This run uses the ASAP7 PDK with modified .lib files. The gates' delay, capacitance and power values were changed, so the results differ from those of the original ASAP7. The other PDK files (.lef, .gds, wire RC) are unchanged.

**src/rtl/module_banco_datos_spi_ventana.sv**
```systemverilog
// module_banco_datos_spi_ventana: dual-port register bank with a windowed auto-incrementing SPI pointer.
// Optional per-entry dirty flags are built when SPI_BANCO_DIRTY_EN is defined.
module module_banco_datos_spi_ventana #(
    parameter int N          = 3,
    parameter int DATA_WIDTH = 32
) (
    input  logic                  clk_i,
    input  logic                  rst_i,
    input  logic                  wr1_i,
    input  logic                  hold_ctrl_i,
    input  logic [N-1:0]          addr_1_i,
    input  logic [DATA_WIDTH-1:0] data_in1_i,
    output logic [DATA_WIDTH-1:0] data1_o,
    input  logic                  dirty_clr_i,
    input  logic                  ptr_load_i,
    input  logic [N-1:0]          ptr_start_i,
    input  logic [N-1:0]          ptr_last_i,
    input  logic                  wr2_i,
    input  logic                  rd2_i,
    input  logic [DATA_WIDTH-1:0] data_in2_i,
    output logic [DATA_WIDTH-1:0] data2_o,
    output logic [N-1:0]          ptr2_o,
    output logic                  window_done_o,
    output logic                  collision_o,
    output logic [2**N-1:0]       dirty_o
);
    localparam int DEPTH = 2**N;

    logic [DATA_WIDTH-1:0] mem_q [DEPTH];
    logic [DATA_WIDTH-1:0] mem_d [DEPTH];
    logic [N-1:0]          ptr_q, ptr_d, start_q, start_d, last_q, last_d;
    logic                  done_q, done_d, coll_q, coll_d;
    logic                  cli_we, spi_adv, spi_req, spi_we;

    always_comb begin
        cli_we  = wr1_i & ~hold_ctrl_i;
        spi_adv = ~ptr_load_i & (wr2_i | rd2_i);
        spi_req = ~ptr_load_i & wr2_i;
        // A held client write never competes, so the SPI write then always lands
        coll_d  = spi_req & cli_we & (addr_1_i == ptr_q);
        spi_we  = spi_req & ~coll_d;
        done_d  = spi_adv & (ptr_q == last_q);
        start_d = ptr_load_i ? ptr_start_i : start_q;
        last_d  = ptr_load_i ? ptr_last_i : last_q;
        ptr_d   = ptr_load_i ? ptr_start_i : !spi_adv ? ptr_q : done_d ? start_q : ptr_q + N'(1);
        mem_d   = mem_q;
        if (spi_we) mem_d[ptr_q] = data_in2_i;
        if (cli_we) mem_d[addr_1_i] = data_in1_i;
    end

    always_ff @(posedge clk_i or negedge rst_i) begin
        if (!rst_i) begin
            mem_q   <= '{default: '0};
            ptr_q   <= '0;
            start_q <= '0;
            last_q  <= '1;
            done_q  <= 1'b0;
            coll_q  <= 1'b0;
        end else begin
            mem_q   <= mem_d;
            ptr_q   <= ptr_d;
            start_q <= start_d;
            last_q  <= last_d;
            done_q  <= done_d;
            coll_q  <= coll_d;
        end
    end

    assign data1_o       = mem_q[addr_1_i];
    assign data2_o       = mem_q[ptr_q];
    assign ptr2_o        = ptr_q;
    assign window_done_o = done_q;
    assign collision_o   = coll_q;

`ifdef SPI_BANCO_DIRTY_EN
    logic [DEPTH-1:0] dirty_q, dirty_d;

    // Set is applied last so an SPI refresh beats a same-cycle client clear
    always_comb begin
        dirty_d = dirty_q;
        if (cli_we | dirty_clr_i) dirty_d[addr_1_i] = 1'b0;
        if (spi_we) dirty_d[ptr_q] = 1'b1;
    end

    always_ff @(posedge clk_i or negedge rst_i) begin
        if (!rst_i) dirty_q <= '0;
        else        dirty_q <= dirty_d;
    end

    assign dirty_o = dirty_q;
`else
    logic unused_dirty_clr;
    assign unused_dirty_clr = dirty_clr_i;
    assign dirty_o          = '0;
`endif

endmodule
```
**config.mk**
```make
export PLATFORM = asap7
export DESIGN_NAME = module_banco_datos_spi_ventana
export DESIGN_NICKNAME = d
export VERILOG_FILES = /design/src/rtl/module_banco_datos_spi_ventana.sv
export SDC_FILE = /design/constraint.sdc
export NUM_CORES = 1
export LEC_CHECK = 0
export BC_NLDM_LIB_FILES = /design/modified/asap7sc7p5t_AO_RVT_FF_nldm_211120.lib /design/modified/asap7sc7p5t_INVBUF_RVT_FF_nldm_220122.lib /design/modified/asap7sc7p5t_OA_RVT_FF_nldm_211120.lib /design/modified/asap7sc7p5t_SIMPLE_RVT_FF_nldm_211120.lib /design/modified/asap7sc7p5t_SEQ_RVT_FF_nldm_220123.lib
export BUFFER_PORTS_ARGS = -buffer_cell BUFx2_ASAP7_75t_R
export CORE_ASPECT_RATIO = 0.8
export CORE_MARGIN = 1.2
export CORE_UTILIZATION = 30
export CORNER = BC
export CTS_BUF_LIST = BUFx4_ASAP7_75t_R
export DETAILED_ROUTE_END_ITERATION = 7
export PLACE_DENSITY = 0.58
export SLEW_MARGIN = 30
export SYNTH_ARGS = -nofsm -noshare
export SYNTH_HDL_FRONTEND = slang
export SYNTH_SLANG_ARGS = --single-unit
```
**constraint.sdc**
```tcl
# times in ps, capacitances in fF
create_clock -name clk_i -period 579 [get_ports clk_i]
set_input_delay 115.8 -clock clk_i [delete_from_list [all_inputs] [get_ports clk_i]]
set_output_delay 115.8 -clock clk_i [all_outputs]
set_load 2 [all_outputs]
```
**asap7_excerpts/config.mk**
```make
# From asap7/config.mk (excerpt)
# A value set with ?= is a default, which the design's own settings replace.
export DONT_USE_CELLS          = *x1p*_ASAP7* *xp*_ASAP7*
export DONT_USE_CELLS          += SDF* ICG*
export IO_PLACER_H             ?= M4
export IO_PLACER_V             ?= M5
export PLACE_DENSITY ?= 0.60
export MIN_ROUTING_LAYER       ?= M2
export MIN_CLK_ROUTING_LAYER   ?= M4
export MAX_ROUTING_LAYER       ?= M7
```
**asap7_excerpts/tech.lef**
```lef
# From asap7/lef/asap7_tech_1x_201209.lef (excerpt)
LAYER M1
  TYPE ROUTING ;
  DIRECTION VERTICAL ;
  PITCH 0.036 ;
  WIDTH 0.018 ;
END M1
LAYER M2
  TYPE ROUTING ;
  DIRECTION HORIZONTAL ;
  WIDTH 0.018 ;
  PITCH 0.045 0.036 ;
END M2
LAYER M3
  TYPE ROUTING ;
  DIRECTION VERTICAL ;
  PITCH 0.036 ;
  WIDTH 0.018 ;
END M3
LAYER M4
  TYPE ROUTING ;
  DIRECTION HORIZONTAL ;
  PITCH 0.048 ;
  WIDTH 0.024 ;
END M4
LAYER M5
  TYPE ROUTING ;
  DIRECTION VERTICAL ;
  PITCH 0.048 ;
  WIDTH 0.024 ;
END M5
LAYER M6
  TYPE ROUTING ;
  DIRECTION HORIZONTAL ;
  PITCH 0.064 ;
  WIDTH 0.032 ;
END M6
LAYER M7
  TYPE ROUTING ;
  DIRECTION VERTICAL ;
  PITCH 0.064 ;
  WIDTH 0.032 ;
  TYPE ROUTING ;
  DIRECTION VERTICAL ;
END M7
# From asap7/lef/asap7sc7p5t_28_R_1x_220121a.lef (excerpt)
SITE asap7sc7p5t
  CLASS CORE ;
  SIZE 0.054 BY 0.270 ;
END asap7sc7p5t
```
**asap7_excerpts/setRC.tcl**
```tcl
# From asap7/setRC.tcl (excerpt)
# kohm/um and fF/um, for estimates until the routed wires are extracted.
set_layer_rc -layer M2 -resistance 4.62311E-02 -capacitance 1.84542E-01
set_layer_rc -layer M3 -resistance 3.63251E-02 -capacitance 1.53955E-01
set_layer_rc -layer M4 -resistance 2.03083E-02 -capacitance 1.89434E-01
set_layer_rc -layer M5 -resistance 1.93005E-02 -capacitance 1.71593E-01
set_layer_rc -layer M6 -resistance 1.18619E-02 -capacitance 1.76146E-01
set_layer_rc -layer M7 -resistance 1.25311E-02 -capacitance 1.47030E-01
set_wire_rc -signal -resistance 3.23151E-02 -capacitance 1.73323E-01
set_wire_rc -clock -resistance 5.13971E-02 -capacitance 1.44549E-01
```
**asap7_excerpts/modified/cells.lib**
```liberty
/* modified .lib (not the original values) */
/* An excerpt, not the whole library; the values are the modified ones that the flow read. Cells:
   for some kinds of gate, the type with the most instances after synthesis of run 1. Some cells of
   the worst setup path after synthesis of run 1 are included. Some of that path's arcs have their
   delay table, with only the index points near the path's slews and loads. Where several tables fit
   an arc's edges, the slowest sets its delay; tables that set no delay on this path are left out.
   Further tables are examples, with their first few index points only. Units and nominal
   conditions, the same in each file, are given once. Everything else is left out. */
/* /design/modified/asap7sc7p5t_AO_RVT_FF_nldm_211120.lib (modified) */
library (asap7sc7p5t_AO_RVT_FF_nldm_211120) {
  delay_model : table_lookup;
  capacitive_load_unit (1,ff);
  leakage_power_unit : "1pW";
  time_unit : "1ps";
  voltage_unit : "1V";
  nom_voltage : 0.77;
  lu_table_template (delay_template_7x7_x1) {
    variable_1 : input_net_transition;
    variable_2 : total_output_net_capacitance;
  }
  cell (AO21x1_ASAP7_75t_R) {
    area : 0.08748;
    leakage_power () {
      value : 54.13;
    }
    pin (Y) {
      direction : output;
      function : "(A1 * A2) + (B)";
      timing () {
        related_pin : "A1";
        timing_sense : positive_unate;
        timing_type : combinational;
        cell_rise (delay_template_7x7_x1) {
          index_1 ("5, 10");
          index_2 ("0.72, 1.44");
          values ( \
            "8.98301, 10.6402", \
            "9.62264, 11.2825" \
          );
        }
      }
    }
    pin (A1) {
      direction : input;
      capacitance : 0.533207;
      rise_capacitance : 0.533207;
      fall_capacitance : 0.525973;
    }
    pin (A2) {
      direction : input;
      capacitance : 0.545389;
      rise_capacitance : 0.545389;
      fall_capacitance : 0.545241;
    }
    pin (B) {
      direction : input;
      capacitance : 0.545638;
      rise_capacitance : 0.539063;
      fall_capacitance : 0.545638;
    }
  }
}
/* /design/modified/asap7sc7p5t_INVBUF_RVT_FF_nldm_220122.lib (modified) */
library (asap7sc7p5t_INVBUF_RVT_FF_nldm_211120) {
  lu_table_template (delay_template_7x7_x1) {
    variable_1 : input_net_transition;
    variable_2 : total_output_net_capacitance;
  }
  power_lut_template (power_template_7x7_x1) {
    variable_1 : input_transition_time;
    variable_2 : total_output_net_capacitance;
  }
  cell (BUFx2_ASAP7_75t_R) {
    area : 0.0729;
    leakage_power () {
      value : 59.1454;
    }
    pin (Y) {
      direction : output;
      function : "A";
      timing () {
        related_pin : "A";
        timing_sense : positive_unate;
        timing_type : combinational;
        cell_rise (delay_template_7x7_x1) {
          index_1 ("5, 10, 20, 40, 80");
          index_2 ("2.88, 5.76, 11.52");
          values ( \
            "15.9031, 20.2092, 28.3572", \
            "17.516, 21.8248, 29.9713", \
            "20.3702, 24.6681, 32.8134", \
            "24.3432, 28.6552, 36.8783", \
            "29.5066, 33.9194, 42.0816" \
          );
        }
      }
      internal_power () {
        related_pin : "A";
        rise_power (power_template_7x7_x1) {
          index_1 ("5, 10, 20");
          index_2 ("1.44, 2.88");
          values ( \
            "0.153209, 0.160201", \
            "0.148623, 0.154711", \
            "0.144729, 0.148983" \
          );
        }
      }
    }
    pin (A) {
      direction : input;
      capacitance : 0.450093;
      rise_capacitance : 0.450093;
      fall_capacitance : 0.449831;
    }
  }
  cell (INVx1_ASAP7_75t_R) {
    area : 0.04374;
    leakage_power () {
      value : 14.3511;
    }
    pin (Y) {
      direction : output;
      function : "!A";
      timing () {
        related_pin : "A";
        timing_sense : negative_unate;
        timing_type : combinational;
        cell_rise (delay_template_7x7_x1) {
          index_1 ("5, 10, 20");
          index_2 ("0.72, 1.44, 2.88");
          values ( \
            "3.4492, 4.76071, 7.32886", \
            "4.43076, 5.87751, 8.43409", \
            "5.81985, 7.74158, 10.7698" \
          );
        }
      }
    }
    pin (A) {
      direction : input;
      capacitance : 0.717902;
      rise_capacitance : 0.717862;
      fall_capacitance : 0.717902;
    }
  }
}
/* /design/modified/asap7sc7p5t_OA_RVT_FF_nldm_211120.lib (modified) */
library (asap7sc7p5t_OA_RVT_FF_nldm_211120) {
  lu_table_template (delay_template_7x7_x1) {
    variable_1 : input_net_transition;
    variable_2 : total_output_net_capacitance;
  }
  power_lut_template (power_template_7x7_x1) {
    variable_1 : input_transition_time;
    variable_2 : total_output_net_capacitance;
  }
  cell (OA211x2_ASAP7_75t_R) {
    area : 0.11664;
    leakage_power () {
      value : 81.3038;
    }
    pin (Y) {
      direction : output;
      function : "(A1 * B * C) + (A2 * B * C)";
      timing () {
        related_pin : "C";
        timing_sense : positive_unate;
        timing_type : combinational;
        when : "(A1 * A2 * B)";
        cell_fall (delay_template_7x7_x1) {
          index_1 ("10, 20");
          index_2 ("1.44, 2.88");
          values ( \
            "33.5446, 36.9583", \
            "37.383, 40.8025" \
          );
        }
      }
      internal_power () {
        related_pin : "C";
        when : "(!A1 * A2 * B)";
        rise_power (power_template_7x7_x1) {
          index_1 ("5, 10, 20");
          index_2 ("1.44, 2.88, 5.76");
          values ( \
            "0.162054, 0.16629, 0.17281", \
            "0.160551, 0.164644, 0.171221", \
            "0.158685, 0.162143, 0.16416" \
          );
        }
      }
    }
    pin (A1) {
      direction : input;
      capacitance : 0.459991;
      rise_capacitance : 0.456143;
      fall_capacitance : 0.459991;
    }
    pin (A2) {
      direction : input;
      capacitance : 0.484856;
      rise_capacitance : 0.484557;
      fall_capacitance : 0.484856;
    }
    pin (B) {
      direction : input;
      capacitance : 0.371464;
      rise_capacitance : 0.371464;
      fall_capacitance : 0.365747;
    }
    pin (C) {
      direction : input;
      capacitance : 0.380172;
      rise_capacitance : 0.380172;
      fall_capacitance : 0.373271;
    }
  }
}
/* /design/modified/asap7sc7p5t_SIMPLE_RVT_FF_nldm_211120.lib (modified) */
library (asap7sc7p5t_SIMPLE_RVT_FF_nldm_250407) {
  lu_table_template (delay_template_7x7) {
    variable_1 : input_net_transition;
    variable_2 : total_output_net_capacitance;
  }
  cell (AND2x2_ASAP7_75t_R) {
    area : 0.08748;
    cell_leakage_power : 40.2114;
    leakage_power () {
      value : 40.2114;
    }
    pin (Y) {
      direction : output;
      function : "(A * B)";
      timing () {
        related_pin : "A";
        timing_sense : positive_unate;
        timing_type : combinational;
        cell_rise (delay_template_7x7) {
          index_1 ("5, 10, 20");
          index_2 ("1.44, 2.88");
          values ( \
            "13.6336, 15.9681", \
            "14.5436, 16.8759", \
            "16.1677, 18.5123" \
          );
        }
      }
    }
    pin (A) {
      direction : input;
      capacitance : 0.435456;
      rise_capacitance : 0.435456;
      fall_capacitance : 0.426762;
    }
    pin (B) {
      direction : input;
      capacitance : 0.444298;
      rise_capacitance : 0.443627;
      fall_capacitance : 0.444298;
    }
  }
  cell (NAND2x1_ASAP7_75t_R) {
    area : 0.08748;
    cell_leakage_power : 46.7346;
    leakage_power () {
      value : 46.7346;
    }
    pin (Y) {
      direction : output;
      function : "(!A) + (!B)";
      timing () {
        related_pin : "A";
        timing_sense : negative_unate;
        timing_type : combinational;
        cell_fall (delay_template_7x7) {
          index_1 ("20, 40, 80");
          index_2 ("0.72, 1.44, 2.88");
          values ( \
            "9.46286, 11.8448, 16.054", \
            "11.0908, 14.1252, 19.1981", \
            "12.3417, 16.4502, 23.1701" \
          );
        }
      }
    }
    pin (A) {
      direction : input;
      capacitance : 0.809235;
      rise_capacitance : 0.809235;
      fall_capacitance : 0.783983;
    }
    pin (B) {
      direction : input;
      capacitance : 0.810412;
      rise_capacitance : 0.809205;
      fall_capacitance : 0.810412;
    }
  }
  cell (NOR2x1_ASAP7_75t_R) {
    area : 0.08748;
    cell_leakage_power : 25.6888;
    leakage_power () {
      value : 25.6888;
    }
    pin (Y) {
      direction : output;
      function : "(!A * !B)";
      timing () {
        related_pin : "A";
        timing_sense : negative_unate;
        timing_type : combinational;
        cell_rise (delay_template_7x7) {
          index_1 ("5, 10, 20");
          index_2 ("0.72, 1.44, 2.88");
          values ( \
            "5.35426, 6.84497, 9.76061", \
            "6.316, 7.85429, 10.7845", \
            "7.55503, 9.38909, 12.645" \
          );
        }
      }
    }
    pin (A) {
      direction : input;
      capacitance : 1.24196;
      rise_capacitance : 1.20013;
      fall_capacitance : 1.24196;
    }
    pin (B) {
      direction : input;
      capacitance : 1.25878;
      rise_capacitance : 1.25878;
      fall_capacitance : 1.25654;
    }
  }
  cell (OR3x1_ASAP7_75t_R) {
    area : 0.08748;
    cell_leakage_power : 35.6753;
    leakage_power () {
      value : 35.6753;
    }
    pin (Y) {
      direction : output;
      function : "(A) + (B) + (C)";
    }
    pin (A) {
      direction : input;
      capacitance : 0.692917;
      rise_capacitance : 0.692917;
      fall_capacitance : 0.691615;
    }
    pin (B) {
      direction : input;
      capacitance : 0.649978;
      rise_capacitance : 0.637548;
      fall_capacitance : 0.649978;
    }
    pin (C) {
      direction : input;
      capacitance : 0.685044;
      rise_capacitance : 0.671153;
      fall_capacitance : 0.685044;
    }
  }
  cell (OR4x1_ASAP7_75t_R) {
    area : 0.10206;
    pin (Y) {
      direction : output;
      function : "(A) + (B) + (C) + (D)";
      timing () {
        related_pin : "C";
        timing_sense : positive_unate;
        timing_type : combinational;
        cell_fall (delay_template_7x7) {
          index_1 ("10, 20");
          index_2 ("1.44, 2.88");
          values ( \
            "20.4292, 23.7731", \
            "21.6812, 25.0253" \
          );
        }
      }
    }
    pin (A) {
      direction : input;
      capacitance : 0.696346;
      rise_capacitance : 0.696346;
      fall_capacitance : 0.694703;
    }
    pin (B) {
      direction : input;
      capacitance : 0.650464;
      rise_capacitance : 0.638273;
      fall_capacitance : 0.650464;
    }
    pin (C) {
      direction : input;
      capacitance : 0.649074;
      rise_capacitance : 0.635646;
      fall_capacitance : 0.649074;
    }
    pin (D) {
      direction : input;
      capacitance : 0.66827;
      rise_capacitance : 0.65367;
      fall_capacitance : 0.66827;
    }
  }
  cell (TIEHIx1_ASAP7_75t_R) {
    area : 0.04374;
    cell_leakage_power : 0.605392;
    leakage_power () {
      value : 0.605392;
    }
    pin (H) {
      direction : output;
      function : "1";
    }
  }
  cell (XOR2x2_ASAP7_75t_R) {
    area : 0.16038;
    cell_leakage_power : 130.908;
    leakage_power () {
      value : 130.908;
    }
    pin (Y) {
      direction : output;
      function : "(A * !B) + (!A * B)";
      timing () {
        related_pin : "A";
        timing_sense : non_unate;
        timing_type : combinational;
        cell_rise (delay_template_7x7) {
          index_1 ("5, 10");
          index_2 ("1.44, 2.88, 5.76");
          values ( \
            "18.3073, 20.3562, 23.8441", \
            "19.4702, 21.5224, 25.0095" \
          );
        }
      }
    }
    pin (A) {
      direction : input;
      capacitance : 0.985868;
      rise_capacitance : 0.909532;
      fall_capacitance : 0.985868;
    }
    pin (B) {
      direction : input;
      capacitance : 1.07092;
      rise_capacitance : 1.07092;
      fall_capacitance : 1.06445;
    }
  }
}
/* /design/modified/asap7sc7p5t_SEQ_RVT_FF_nldm_220123.lib (modified) */
library (asap7sc7p5t_SEQ_RVT_FF_nldm_220123) {
  lu_table_template (delay_template_7x7) {
    variable_1 : input_net_transition;
    variable_2 : total_output_net_capacitance;
  }
  power_lut_template (passive_power_template_7x1) {
    variable_1 : input_transition_time;
  }
  cell (DFFASRHQNx1_ASAP7_75t_R) {
    area : 0.37908;
    leakage_power () {
      value : 114.403;
    }
    pin (QN) {
      direction : output;
      function : "IQN";
      timing () {
        related_pin : "CLK";
        timing_sense : non_unate;
        timing_type : rising_edge;
        cell_rise (delay_template_7x7) {
          index_1 ("5, 10");
          index_2 ("0.72, 1.44, 2.88");
          values ( \
            "25.1219, 27.5235, 31.4877", \
            "26.1521, 28.5607, 32.5267" \
          );
        }
      }
    }
    pin (CLK) {
      direction : input;
      capacitance : 0.447805;
      rise_capacitance : 0.447805;
      fall_capacitance : 0.447633;
      internal_power () {
        when : "(!D * !RESETN * !SETN * !QN)";
        rise_power (passive_power_template_7x1) {
          index_1 ("5, 10, 20");
          values ( \
            "0.38802, 0.382406, 0.376968" \
          );
        }
      }
    }
    pin (D) {
      direction : input;
      capacitance : 0.554852;
      rise_capacitance : 0.554852;
      fall_capacitance : 0.552255;
    }
    pin (RESETN) {
      direction : input;
      capacitance : 0.714589;
      rise_capacitance : 0.714589;
      fall_capacitance : 0.71227;
    }
    pin (SETN) {
      direction : input;
      capacitance : 1.03637;
      rise_capacitance : 1.03428;
      fall_capacitance : 1.03637;
    }
    ff (IQN,IQNN) {
      clear : "!SETN";
      clocked_on : "CLK";
      next_state : "!D";
      preset : "!RESETN";
    }
  }
}
```
The following results are with the modified .lib, not the original.
# Cells and area after synthesis of run 1, for the excerpt's cell types
# synth_cells_by_type
lib_cell	count	total_area_um2
BUFx2	399	29.087
OA211x2	358	41.757
INVx1	269	11.766
DFFASRHQNx1	267	101.214
OR3x1	258	22.570
NAND2x1	147	12.860
AO21x1	128	11.197
NOR2x1	65	5.686
AND2x2	55	4.811
OR4x1	7	0.714
XOR2x2	3	0.481
TIEHIx1	1	0.044
types not in the excerpt (21)	535	56.716
all cells	2492	298.905

# Cell delays on the worst setup path before layout of run 1
# Ideal clock, no wire load.
# synth_launch
kind	input -> output
port_arrival_ps	115.8
# synth_arcs
lib_cell	arc	edge_in_out	input_slew_ps	output_load_fF	arc_delay_ps	t_out_ps
BUFx2	A->Y	rise->rise	0.0	3.97	15.9	131.7
BUFx2	A->Y	rise->rise	15.5	4.50	21.5	153.2
BUFx2	A->Y	rise->rise	17.3	7.01	25.7	178.9
BUFx2	A->Y	rise->rise	25.0	10.44	32.3	211.2
NAND2x1	A->Y	rise->fall	35.6	0.37	9.3	220.5
OA211x2	C->Y	fall->fall	10.1	0.65	31.7	252.2
OR4x1	C->Y	fall->fall	10.8	2.00	21.8	274.1
# synth_capture
arrival_time_ps	274.1
required_ps	463.2
slack_ps	189.1

The following results are with the modified .lib, not the original.
==> metrics.md, run 1 <==
| Metric | Value |
|---|---|
| Status | `finished clean` |
| Register area | `101 µm²` |
| Share of cells above drive strength 1 | `41.9%` |
| Clock skew after layout | `3.79 ps` |
| Setup crit end | `data2_o[22]` |
| Antenna cell count | `0` |
| Max cap viols | `0` |
| Final hold vios | `0` |
| Post-CTS Setup Inserts | `0` |
| Initial Util | `30.2%` |
| Final HPWL from detailed placement | `5540 µm` |
| # rows | `104` |
| Root Driver | `BUFx4` |
| Setup_tns | `0 ps` |
| Sw frac | `33.0%` |
| Slew @ Worst Pin | `224 ps` |
| Worst EP required | `463 ps` |
| Largest fanout on the critical path | `107` |
| Drt pass-1 iters | `4` |
| IO buf count | `148` |
| Worst path max stage delay | `81 ps` |
| Syn avg cell area | `0.120 µm²` |
| Worst hold path class | `reg2reg` |
| Pin count of the biggest net entering global routing | `108` |
| R2r startpoint | `ptr2_o[1]` |
| Die Span Y | `30.6 µm` |
| Total Routed Length | `9410 µm` |
| Vias per inst | `8.45` |
| Register bit total from synthesis | `267` |
| Peak supply drop | `0.00218 V` |
| P_sw | `1.17 mW` |
| Clock insertion delay at the later pin of the skew report | `78 ps` |
| Via Count | `23700` |
| Clock buffer depth | `3` |
| Setup violators final | `0` |
| WL/cell | `3.35 µm` |
| WL M3 | `4320 µm` |
| Crit share post-route | `84.0%` |
| RePlAce Congestion | `0.564` |
| Register area share after synthesis | `33.9%` |
| Die Width | `37.7 µm` |
| Nets | `2597` |
| Area of the multi-input gates | `148 µm²` |
| Synthesized cell area | `299 µm²` |
| Core Area | `989 µm²` |
| Worst r2r dst | `mem_q[177]` |
| Number of max-slew violations in the final report | `0` |
| Static leakage | `101 nW` |
| M2 WL | `3520 µm` |
| Worst EP arrival | `371 ps` |
| Post-CTS resize count | `0` |
| Clock transition at path regs | `12 ps` |
| # H-tree levels | `2` |
| Crit path launch | `ptr2_o[1]` |
| FMAX | `2.06 GHz` |
| Antenna viol nets, final | `0` |
| Main synth FF type | `DFFASRHQNx1` |
| Slew headroom | `30.1%` |
| Total track usage | `9.42%` |
| CP max-delay cell | `INVx1` |
| Comb power frac | `42.4%` |
| # DRC | `0` |
| Commonest non-fill, non-tap cells in the layout | `OA211x2, INVx1, DFFASRHQNx1, TIEHIx1, OR3x1` |
| Fillers | `4813` |
| CTS tree | `done` |
| Yosys cell types | `33` |
| Power consumption | `3.56 mW` |
| Hold Buf Count CTS | `0` |
| Clock Power Share | `13.7%` |
| Grt ovf | `0` |
| Setup crit end kind | `output pin` |
| Die area | `1150 µm²` |
| Cell count of the worst reg-to-reg path | `7` |
| Cell internal pwr | `2.38 mW` |
| Crit Path Class | `reg2out` |
| CTS Buf Count | `56` |
| Startpoint Class | `register` |
| Cell count after synthesis | `2492` |
| Number of I/O pins | `158` |
| Cell-by-cell trace of the critical path | `BUFx6f > INVx1 > AO21x1 > OA222x2 > NAND2x1 > OA21x2 > BUFx2` |
| Crit path time final | `486 ps` |
| Reg power frac | `43.9%` |
| RSZ-0062 raised after global routing | `no` |
| Synthesis Warnings | `1` |
| Initial drt markers | `630` |
| Vias in the first global route | `19600` |
| TritonCTS Sinks | `267` |
| M4 WL post-DR | `1290 µm` |
| Power density over cell area | `11700 nW/µm²` |
| R2r setup slk | `212 ps` |
| Synth async-reset ratio | `100%` |
| P&R area growth vs syn | `1.81%` |
| First-pass GRT wire length | `13100 µm` |
| Most common cell after layout, fill and taps aside | `OA211x2` |
## worst min path at each step
| stage | start | end | slack, ps | depth (start not counted) |
|---|---|---|---|---|
| final | start_q[2] | start_q[2] | 32 | 2 |
| after global routing | start_q[2] | start_q[2] | 33 | 2 |
| after CTS | start_q[2] | start_q[2] | 32 | 2 |
| after detailed placement | start_q[2] | start_q[2] | 32 | 2 |
| after global placement | start_q[2] | start_q[2] | 31 | 2 |
| after floorplan | start_q[2] | start_q[2] | 31 | 2 |
## cells by family (layout without fill, tap and decap cells)
family	Yosys count	in the layout	share of synthesized area, %
xor+xnor	7	7	0.385
flops	267	267	33.9
buf+inv	763	548	16.5
compound gates	616	616	23.7
other cells	2	275	0.0293
simple gates	837	837	25.5
## power by group through the flow
stage	logic, mW	clock network, mW	registers, mW
after floorplan	1.51	0	1.55
after global placement	1.49	0	1.57
after detailed placement	1.50	0	1.58
after CTS	1.50	0.490	1.56
after global routing	1.59	0.521	1.58
final	1.51	0.486	1.56
## metrics by stage
step	util, %	instance area (µm²)	cells	setup slack (ps)	hold slack (ps)
detailed placement	29.9	295	2719	153	31.7
global placement	29.9	295	2719	154	31.4
CTS	30.8	304	2811	90.6	31.9
finish	30.8	304	2811	92.6	31.8
floorplan	-	311	2765	189	30.6
global route	30.8	304	2811	72.1	33.0
## registers in the layout (all words and copies together), names as in the netlist
name	flops
mem_q	256
window_done_o	1
start_q	3
collision_o	1
ptr2_o	3
last_q	3
## synthesized netlist by cell type, drive strengths merged, types with 3 or more instances
| cell type | instances | area, µm² |
|---|---|---|
| XOR2 | 3 | 0.481 |
| XNOR2 | 4 | 0.671 |
| NOR2 | 65 | 5.69 |
| OR3 | 258 | 22.6 |
| OA211 | 358 | 41.8 |
| AO222 | 29 | 5.07 |
| AOI21 | 3 | 0.350 |
| NAND2 | 148 | 13.0 |
| NAND3 | 32 | 5.13 |
| OR5 | 4 | 0.467 |
| AND5 | 6 | 0.700 |
| DFFASRHQN | 267 | 101 |
| OR2 | 255 | 22.3 |
| OA21 | 62 | 6.33 |
| AND2 | 55 | 4.81 |
| AND4 | 5 | 0.510 |
| OR4 | 7 | 0.714 |
| BUF | 493 | 37.6 |
| INV | 270 | 11.8 |
| AO21 | 128 | 11.2 |
| OA222 | 33 | 5.77 |
## per-layer routing
| metal | global-route usage [%] | share of wire, % | vias up |
|---|---|---|---|
| M2 | 22.8 | 37 | 13500 |
| M3 | 18.1 | 46 | 2011 |
| M5 | 1.85 | 2.8 | 4 |
| M4 | 3.19 | 14 | 246 |
| M1 | - | - | 8026 |
| M7 | 0 | 0 | - |
| M6 | 0 | 0.042 | 0 |
## critical path, delay by kind of cell, from the launching register on
kind,cells,cell delay [ps]
flip-flops,1,30
buffers and inverters,3,144
AND/OR/NAND/NOR,1,13
AO/OA/AOI/OAI,3,79
## final cells by class
cell class / count / area share [%]
Inverter: 270 / 3.89
Clock inverter: 9 / 0.139
Multi-Input combinational cell: 1460 / 48.7
Timing Repair Buffer: 186 / 4.80
Tie cell: 275 / 3.95
Tap cell: 261 / 2.50
Clock buffer: 83 / 2.78
Sequential cell: 267 / 33.3
(Power assumes the default switching activity.)
==> run 2, diff against run 1 <==
--- a/config.mk
+++ b/config.mk
@@ -5,6 +5,7 @@
 export SDC_FILE = /design/constraint.sdc
 export NUM_CORES = 1
 export LEC_CHECK = 0
+export ABC_AREA = 1
 export BC_NLDM_LIB_FILES = /design/modified/asap7sc7p5t_AO_RVT_FF_nldm_211120.lib /design/modified/asap7sc7p5t_INVBUF_RVT_FF_nldm_220122.lib /design/modified/asap7sc7p5t_OA_RVT_FF_nldm_211120.lib /design/modified/asap7sc7p5t_SIMPLE_RVT_FF_nldm_211120.lib /design/modified/asap7sc7p5t_SEQ_RVT_FF_nldm_220123.lib
 export BUFFER_PORTS_ARGS = -buffer_cell BUFx2_ASAP7_75t_R
 export CORE_ASPECT_RATIO = 0.8
@@ -13,7 +14,7 @@
 export CORNER = BC
 export CTS_BUF_LIST = BUFx4_ASAP7_75t_R
 export DETAILED_ROUTE_END_ITERATION = 7
-export PLACE_DENSITY = 0.58
+export PLACE_DENSITY = 0.57
 export SLEW_MARGIN = 30
 export SYNTH_ARGS = -nofsm -noshare
 export SYNTH_HDL_FRONTEND = slang
==> constraint.sdc (replaced) <==
# times in ps, capacitances in fF
create_clock -name clk_i -period 475 [get_ports clk_i]
set_input_delay 95 -clock clk_i [delete_from_list [all_inputs] [get_ports clk_i]]
set_output_delay 95 -clock clk_i [all_outputs]
set_load 2 [all_outputs]
The following results are with the modified .lib, not the original.
==> run 2 against run 1 <==
  * Critical path depth unchanged
  * Routed wire length increased by 29%
  * Non-clock buffer count increased by 65
  * Sequential share of layout area decreased by 9.1 points
  * Synthesized cell count increased by 22%
  * Via count increased by 32%
  * Sequential power about the same
  * Critical endpoint is now data2_o[10]
==> metrics.md, run 2 <==
| Metric | Value |
|---|---|
| Final core utilization | `32.3%` |
| Design area | `420 µm²` |
| Cell internal pwr | `2.22 mW` |
| Number of I/O pins | `158` |
| Clock transition at path regs | `12 ps` |
| Buffers and inverters on the worst path | `3` |
| WL/cell | `3.39 µm` |
| Die Width | `43.0 µm` |
| Synth area leader | `AOI21x1` |
| Comb power frac | `47.0%` |
| Die area | `1500 µm²` |
| Final HPWL from detailed placement | `7610 µm` |
| Cell area after placement | `409 µm²` |
| Synthesis Warnings | `1` |
| TritonCTS Sinks | `267` |
| Largest fanout on the critical path | `28` |
| Setup crit end | `data2_o[10]` |
| Core Area | `1300 µm²` |
| Startpoint Class | `register` |
| WHS | `26.0 ps` |
| Slew headroom | `26.1%` |
| Cell count of the worst reg-to-reg path | `5` |
| Worst r2r dst | `mem_q[33]` |
| Register bit total from synthesis | `267` |
| # rows | `119` |
| P&R area growth vs syn | `6.26%` |
| CP Depth | `7` |
| Crit path time final | `421 ps` |
| Root Driver | `BUFx4` |
| Sw frac | `47.7%` |
| Synthesized cell area | `395 µm²` |
| M4 WL post-DR | `1270 µm` |
| Static leakage | `115 nW` |
| CTS tree | `done` |
| Grt ovf | `0` |
| Syn avg cell area | `0.129 µm²` |
| Power density over cell area | `10100 nW/µm²` |
| Most common cell after layout, fill and taps aside | `AOI21x1` |
| Initial drt markers | `436` |
| Post-CTS resize count | `0` |
| P_sw | `2.03 mW` |
| CTS Buf Count | `58` |
| Peak supply drop | `0.00308 V` |
| Main synth FF type | `DFFASRHQNx1` |
| Worst EP required | `380 ps` |
| Final Worst Setup Slack | `53.9 ps` |
| Vias in the first global route | `26900` |
| Share of cells above drive strength 1 | `16.9%` |
| Synth top area share | `29.3%` |
| Drt pass-1 iters | `4` |
| IO buf count | `148` |
| Cell count after synthesis | `3051` |
| Most common cell in the netlist | `AOI21x1` |
| RePlAce Congestion | `0.561` |
| Crit path launch | `ptr2_o[1]` |
| Reg power frac | `37.3%` |
| Worst hold path class | `in2reg` |
| Dpl ws | `107 ps` |
| Cell-by-cell trace of the critical path | `INVx2 > NOR2x2 > BUFx3 > AO22x1 > AOI21x1 > AOI22x1 > BUFx2` |
| M2 WL | `4810 µm` |
| First-pass GRT wire length | `17600 µm` |
| Setup violators final | `0` |
| CP max-delay cell | `DFFASRHQNx1` |
| Fillers | `6291` |
| Via Count | `31400` |
| Post-CTS Setup Inserts | `0` |
| Slew @ Worst Pin | `237 ps` |
| Clock Power Share | `15.7%` |
| Yosys cell types | `31` |
| Total Routed Length | `12200 µm` |
| R2r setup slk | `130 ps` |
| Synth async-reset ratio | `100%` |
| FMAX | `2.37 GHz` |
| Hold Buf Count CTS | `0` |
| Antenna viol nets, final | `0` |
| Max reg flops | `256` |
| Commonest non-fill, non-tap cells in the layout | `AOI21x1, NOR2x1, INVx1, DFFASRHQNx1, TIEHIx1` |
| Crit path max-delay family | `buffers and inverters` |
| Setup crit end kind | `output pin` |
| Setup_tns | `0 ps` |
| Top reg by flops | `mem_q` |
| Worst EP arrival | `326 ps` |
| Status | `finished clean` |
| # DRC | `0` |
| Die Span Y | `34.9 µm` |
| Vias per inst | `8.73` |
| WL M3 | `5760 µm` |
| Power consumption | `4.25 mW` |
| Antenna cell count | `0` |
| Fin cells | `3592` |
| DP Cell Count | `3486` |
| # H-tree levels | `2` |
| Final hold vios | `0` |
| RSZ-0062 raised after global routing | `no` |
| Crit share post-route | `88.7%` |
| Total track usage | `9.54%` |
| Number of max-slew violations in the final report | `0` |
| Pin count of the biggest net entering global routing | `92` |
| Max cap viols | `0` |
| R2r startpoint | `ptr2_o[2]` |
| Top sig layer | `M6` |
| Clock skew after layout | `4.16 ps` |
| Nets | `3330` |
| Top area cells in the synthesized netlist | `AOI21x1, DFFASRHQNx1, AOI211x1` |
| Register area share after synthesis | `25.6%` |
| Clock buffer depth | `3` |
| Crit Path Class | `reg2out` |
| Initial Util | `30.4%` |
| Worst path max stage delay | `52 ps` |
| Clock insertion delay at the later pin of the skew report | `81 ps` |
| Top cells by count, synth | `AOI21x1, NOR2x1, BUFx2, INVx1, DFFASRHQNx1` |
## run 2: worst min path at each step
stage	slack, ps	cells past startpoint	startpoint	to
global placement	34	3	mem_q[65]	mem_q[65]
global route	14	2	ptr_last_i[0]	last_q[0]
finish	26	2	ptr_last_i[1]	last_q[1]
CTS	17	2	ptr_last_i[1]	last_q[1]
floorplan	32	3	start_q[2]	ptr2_o[2]
detailed placement	34	3	mem_q[102]	mem_q[102]
## run 2: layout make-up
type / count / area (µm²) / area share (%)
Clock buffer: 98 / 10.0 / 2.38
Inverter: 279 / 12.5 / 2.97
Timing Repair Buffer: 251 / 22.9 / 5.45
Tap cell: 298 / 8.69 / 2.07
Clock inverter: 7 / 0.306 / 0.0730
Multi-Input combinational cell: 2117 / 252 / 60.1
Sequential cell: 267 / 101 / 24.1
Tie cell: 275 / 12.0 / 2.87
## run 2: power by group through the flow
| stage | clock network [mW] | logic, mW | registers, mW |
|---|---|---|---|
| final | 0.667 | 2.00 | 1.59 |
| after global routing | 0.710 | 2.12 | 1.60 |
| after CTS | 0.672 | 2.01 | 1.58 |
| after detailed placement | 0 | 2.00 | 1.60 |
| after global placement | 0 | 1.99 | 1.60 |
| after floorplan | 0 | 1.68 | 1.56 |
## run 2: kinds of logic (layout without fill, tap and decap cells)
family / Yosys count / after routing / share of synthesized area, %
XOR/XNOR: 7 / 7 / 0.284
buffers and inverters: 665 / 635 / 10.7
flip-flops: 267 / 267 / 25.6
AND/OR/NAND/NOR: 499 / 499 / 12.3
other: 2 / 275 / 0.0222
AO/OA/AOI/OAI: 1611 / 1611 / 51.1
## run 2: layer usage
metal	vias up	global-route usage, %
M1	10700	-
M2	18300	24.0
M3	2119	18.6
M4	214	2.01
M5	2	1.84
M6	0	0
M7	-	0
==> run 3, diff against run 2 <==
--- a/config.mk
+++ b/config.mk
@@ -14,6 +14,7 @@
 export CORNER = BC
 export CTS_BUF_LIST = BUFx4_ASAP7_75t_R
 export DETAILED_ROUTE_END_ITERATION = 7
+export MAX_ROUTING_LAYER = M5
 export PLACE_DENSITY = 0.57
 export SLEW_MARGIN = 30
 export SYNTH_ARGS = -nofsm -noshare
The following results are with the modified .lib, not the original.
==> run 3 against run 2 <==
  * Via count about the same
  * Routed wire length grew 0.87%
  * Maximum frequency is 5.3% lower
  * Global-route usage rose by 2.9 points
  * Final area increased by 0.26%
  * Largest cell class unchanged
  * Worst setup slack lost 23 ps
  * Sequential power hardly changed
==> metrics.md, run 3 (synthesis results as in run 2) <==
| Metric | Value |
|---|---|
| Comb power frac | `47.2%` |
| Setup_tns | `0 ps` |
| WL/cell | `3.42 µm` |
| Power density over cell area | `10100 nW/µm²` |
| Worst r2r dst | `mem_q[32]` |
| Crit Path Class | `reg2out` |
| Setup crit end kind | `output pin` |
| M4 WL post-DR | `1180 µm` |
| P_sw | `2.03 mW` |
| Total Routed Length | `12300 µm` |
| Most common cell after layout, fill and taps aside | `AOI21x1` |
| # rows | `119` |
| Via Count | `31400` |
| Startpoint Class | `register` |
| # DRC | `0` |
| R2r startpoint | `ptr2_o[0]` |
| Sw frac | `47.7%` |
| FMAX | `2.25 GHz` |
| P&R area growth vs syn | `6.53%` |
| Final Worst Setup Slack | `30.6 ps` |
| Cell count of the worst reg-to-reg path | `8` |
| Die area | `1500 µm²` |
| Reg power frac | `37.2%` |
| Antenna viol nets, final | `0` |
| Clock Power Share | `15.6%` |
| Number of max-slew violations in the final report | `0` |
| Initial drt markers | `330` |
| Commonest non-fill, non-tap cells in the layout | `AOI21x1, NOR2x1, INVx1, DFFASRHQNx1, TIEHIx1` |
| Grt ovf | `0` |
| Clock skew after layout | `5.45 ps` |
| CP max-delay cell | `DFFASRHQNx1` |
| IO buf count | `148` |
| Share of cells above drive strength 1 | `17.0%` |
| Number of I/O pins | `158` |
| Worst EP required | `380 ps` |
| Max reg flops | `256` |
| WHS | `24.8 ps` |
| Core Area | `1300 µm²` |
| Cell-by-cell trace of the critical path | `INVx3 > NOR2x2 > INVx1 > BUFx3 > NOR2x1 > AOI221x1 > AOI22x1 > BUFx2` |
| WL M3 | `5790 µm` |
| Post-CTS Setup Inserts | `0` |
| Setup violators final | `0` |
| Vias in the first global route | `26700` |
| Post-CTS resize count | `0` |
| RSZ-0062 raised after global routing | `no` |
| Nets | `3332` |
| Root Driver | `BUFx4` |
| Final hold vios | `0` |
| Largest fanout on the critical path | `16` |
| Top reg by flops | `mem_q` |
| CTS tree | `done` |
| TritonCTS Sinks | `267` |
| Crit share post-route | `93.6%` |
| Status | `finished clean` |
| Die Span Y | `34.9 µm` |
| RePlAce Congestion | `0.616` |
| Static leakage | `117 nW` |
| Power consumption | `4.25 mW` |
| Worst hold path class | `in2reg` |
| Crit path launch | `ptr2_o[0]` |
| Vias per inst | `8.73` |
| CTS Buf Count | `58` |
| Dpl ws | `104 ps` |
| # H-tree levels | `2` |
| Peak supply drop | `0.00259 V` |
| R2r setup slk | `108 ps` |
| Final core utilization | `32.3%` |
| Pin count of the biggest net entering global routing | `114` |
| Clock transition at path regs | `12 ps` |
| Drt pass-1 iters | `5` |
| Cell internal pwr | `2.22 mW` |
| Antenna cell count | `0` |
| Hold Buf Count CTS | `0` |
| Clock insertion delay at the later pin of the skew report | `82 ps` |
| Slew headroom | `24.2%` |
| Slew @ Worst Pin | `243 ps` |
| Setup crit end | `data2_o[27]` |
| Worst EP arrival | `349 ps` |
| Die Width | `43.0 µm` |
| Worst path max stage delay | `53 ps` |
| Clock buffer depth | `3` |
| Max cap viols | `0` |
| Crit path time final | `444 ps` |
| Final HPWL from detailed placement | `7680 µm` |
| M2 WL | `4970 µm` |
| First-pass GRT wire length | `17700 µm` |
| Initial Util | `30.4%` |
| Total track usage | `12.5%` |
[run 3: cell count changes in the layout (fill, tap and decap cells not counted)]
cell and delta:
BUFx4 -1, INVx1 -1, BUFx3 -6, INVx2 +1
BUFx6f +5, BUFx16f +3
[run 3: area by class of cell]
class | count | area [µm²]
multi-input combinational | 2117 | 252
fill | 6306 | 881
tap | 298 | 8.69
timing repair buffer | 253 | 24.0
tie | 275 | 12.0
sequential | 267 | 101
clock buffer | 97 | 9.90
inverter | 279 | 12.5
clock inverter | 7 | 0.321
[run 3: metrics by stage]
stage / cells / instance area, µm²
2_1_floorplan: 3324 / 407
3_3_place_gp: 3485 / 409
3_5_place_dp: 3485 / 409
4_1_cts: 3589 / 419
5_1_grt: 3593 / 421
6_report: 3593 / 421
[run 3: power by group through the flow]
stage / logic [mW] / clock network (mW) / registers (mW)
2_1_floorplan: 1.68 / 0 / 1.56
3_3_place_gp: 1.99 / 0 / 1.60
3_5_place_dp: 2.00 / 0 / 1.60
4_1_cts: 2.01 / 0.669 / 1.58
5_1_grt: 2.13 / 0.707 / 1.60
6_report: 2.00 / 0.663 / 1.58
[run 3: worst min path at each step]
stage | depth (start not counted) | to | startpoint
final | 2 | last_q[0] | ptr_last_i[0]
after global routing | 2 | last_q[2] | ptr_last_i[2]
after CTS | 2 | last_q[2] | ptr_last_i[2]
after detailed placement | 3 | mem_q[101] | mem_q[101]
after global placement | 3 | mem_q[67] | mem_q[67]
after floorplan | 3 | ptr2_o[2] | start_q[2]
[run 3: metal layers]
| layer | up-vias | share of wire [%] | track usage (%) |
|---|---|---|---|
| M1 | 10700 | - | - |
| M2 | 18300 | 40 | 24.5 |
| M3 | 2053 | 47 | 18.5 |
| M4 | 249 | 9.6 | 1.87 |
| M5 | 0 | 2.8 | 1.91 |
| M6 | 0 | 0 | - |
| M7 | - | 0 | - |
[run 3: worst max-delay path: cells and delay by family (launching register included)]
| kind | cells | cell delay, ps |
|---|---|---|
| compound gates | 2 | 24 |
| flops | 1 | 53 |
| buf+inv | 4 | 125 |
| simple gates | 2 | 38 |
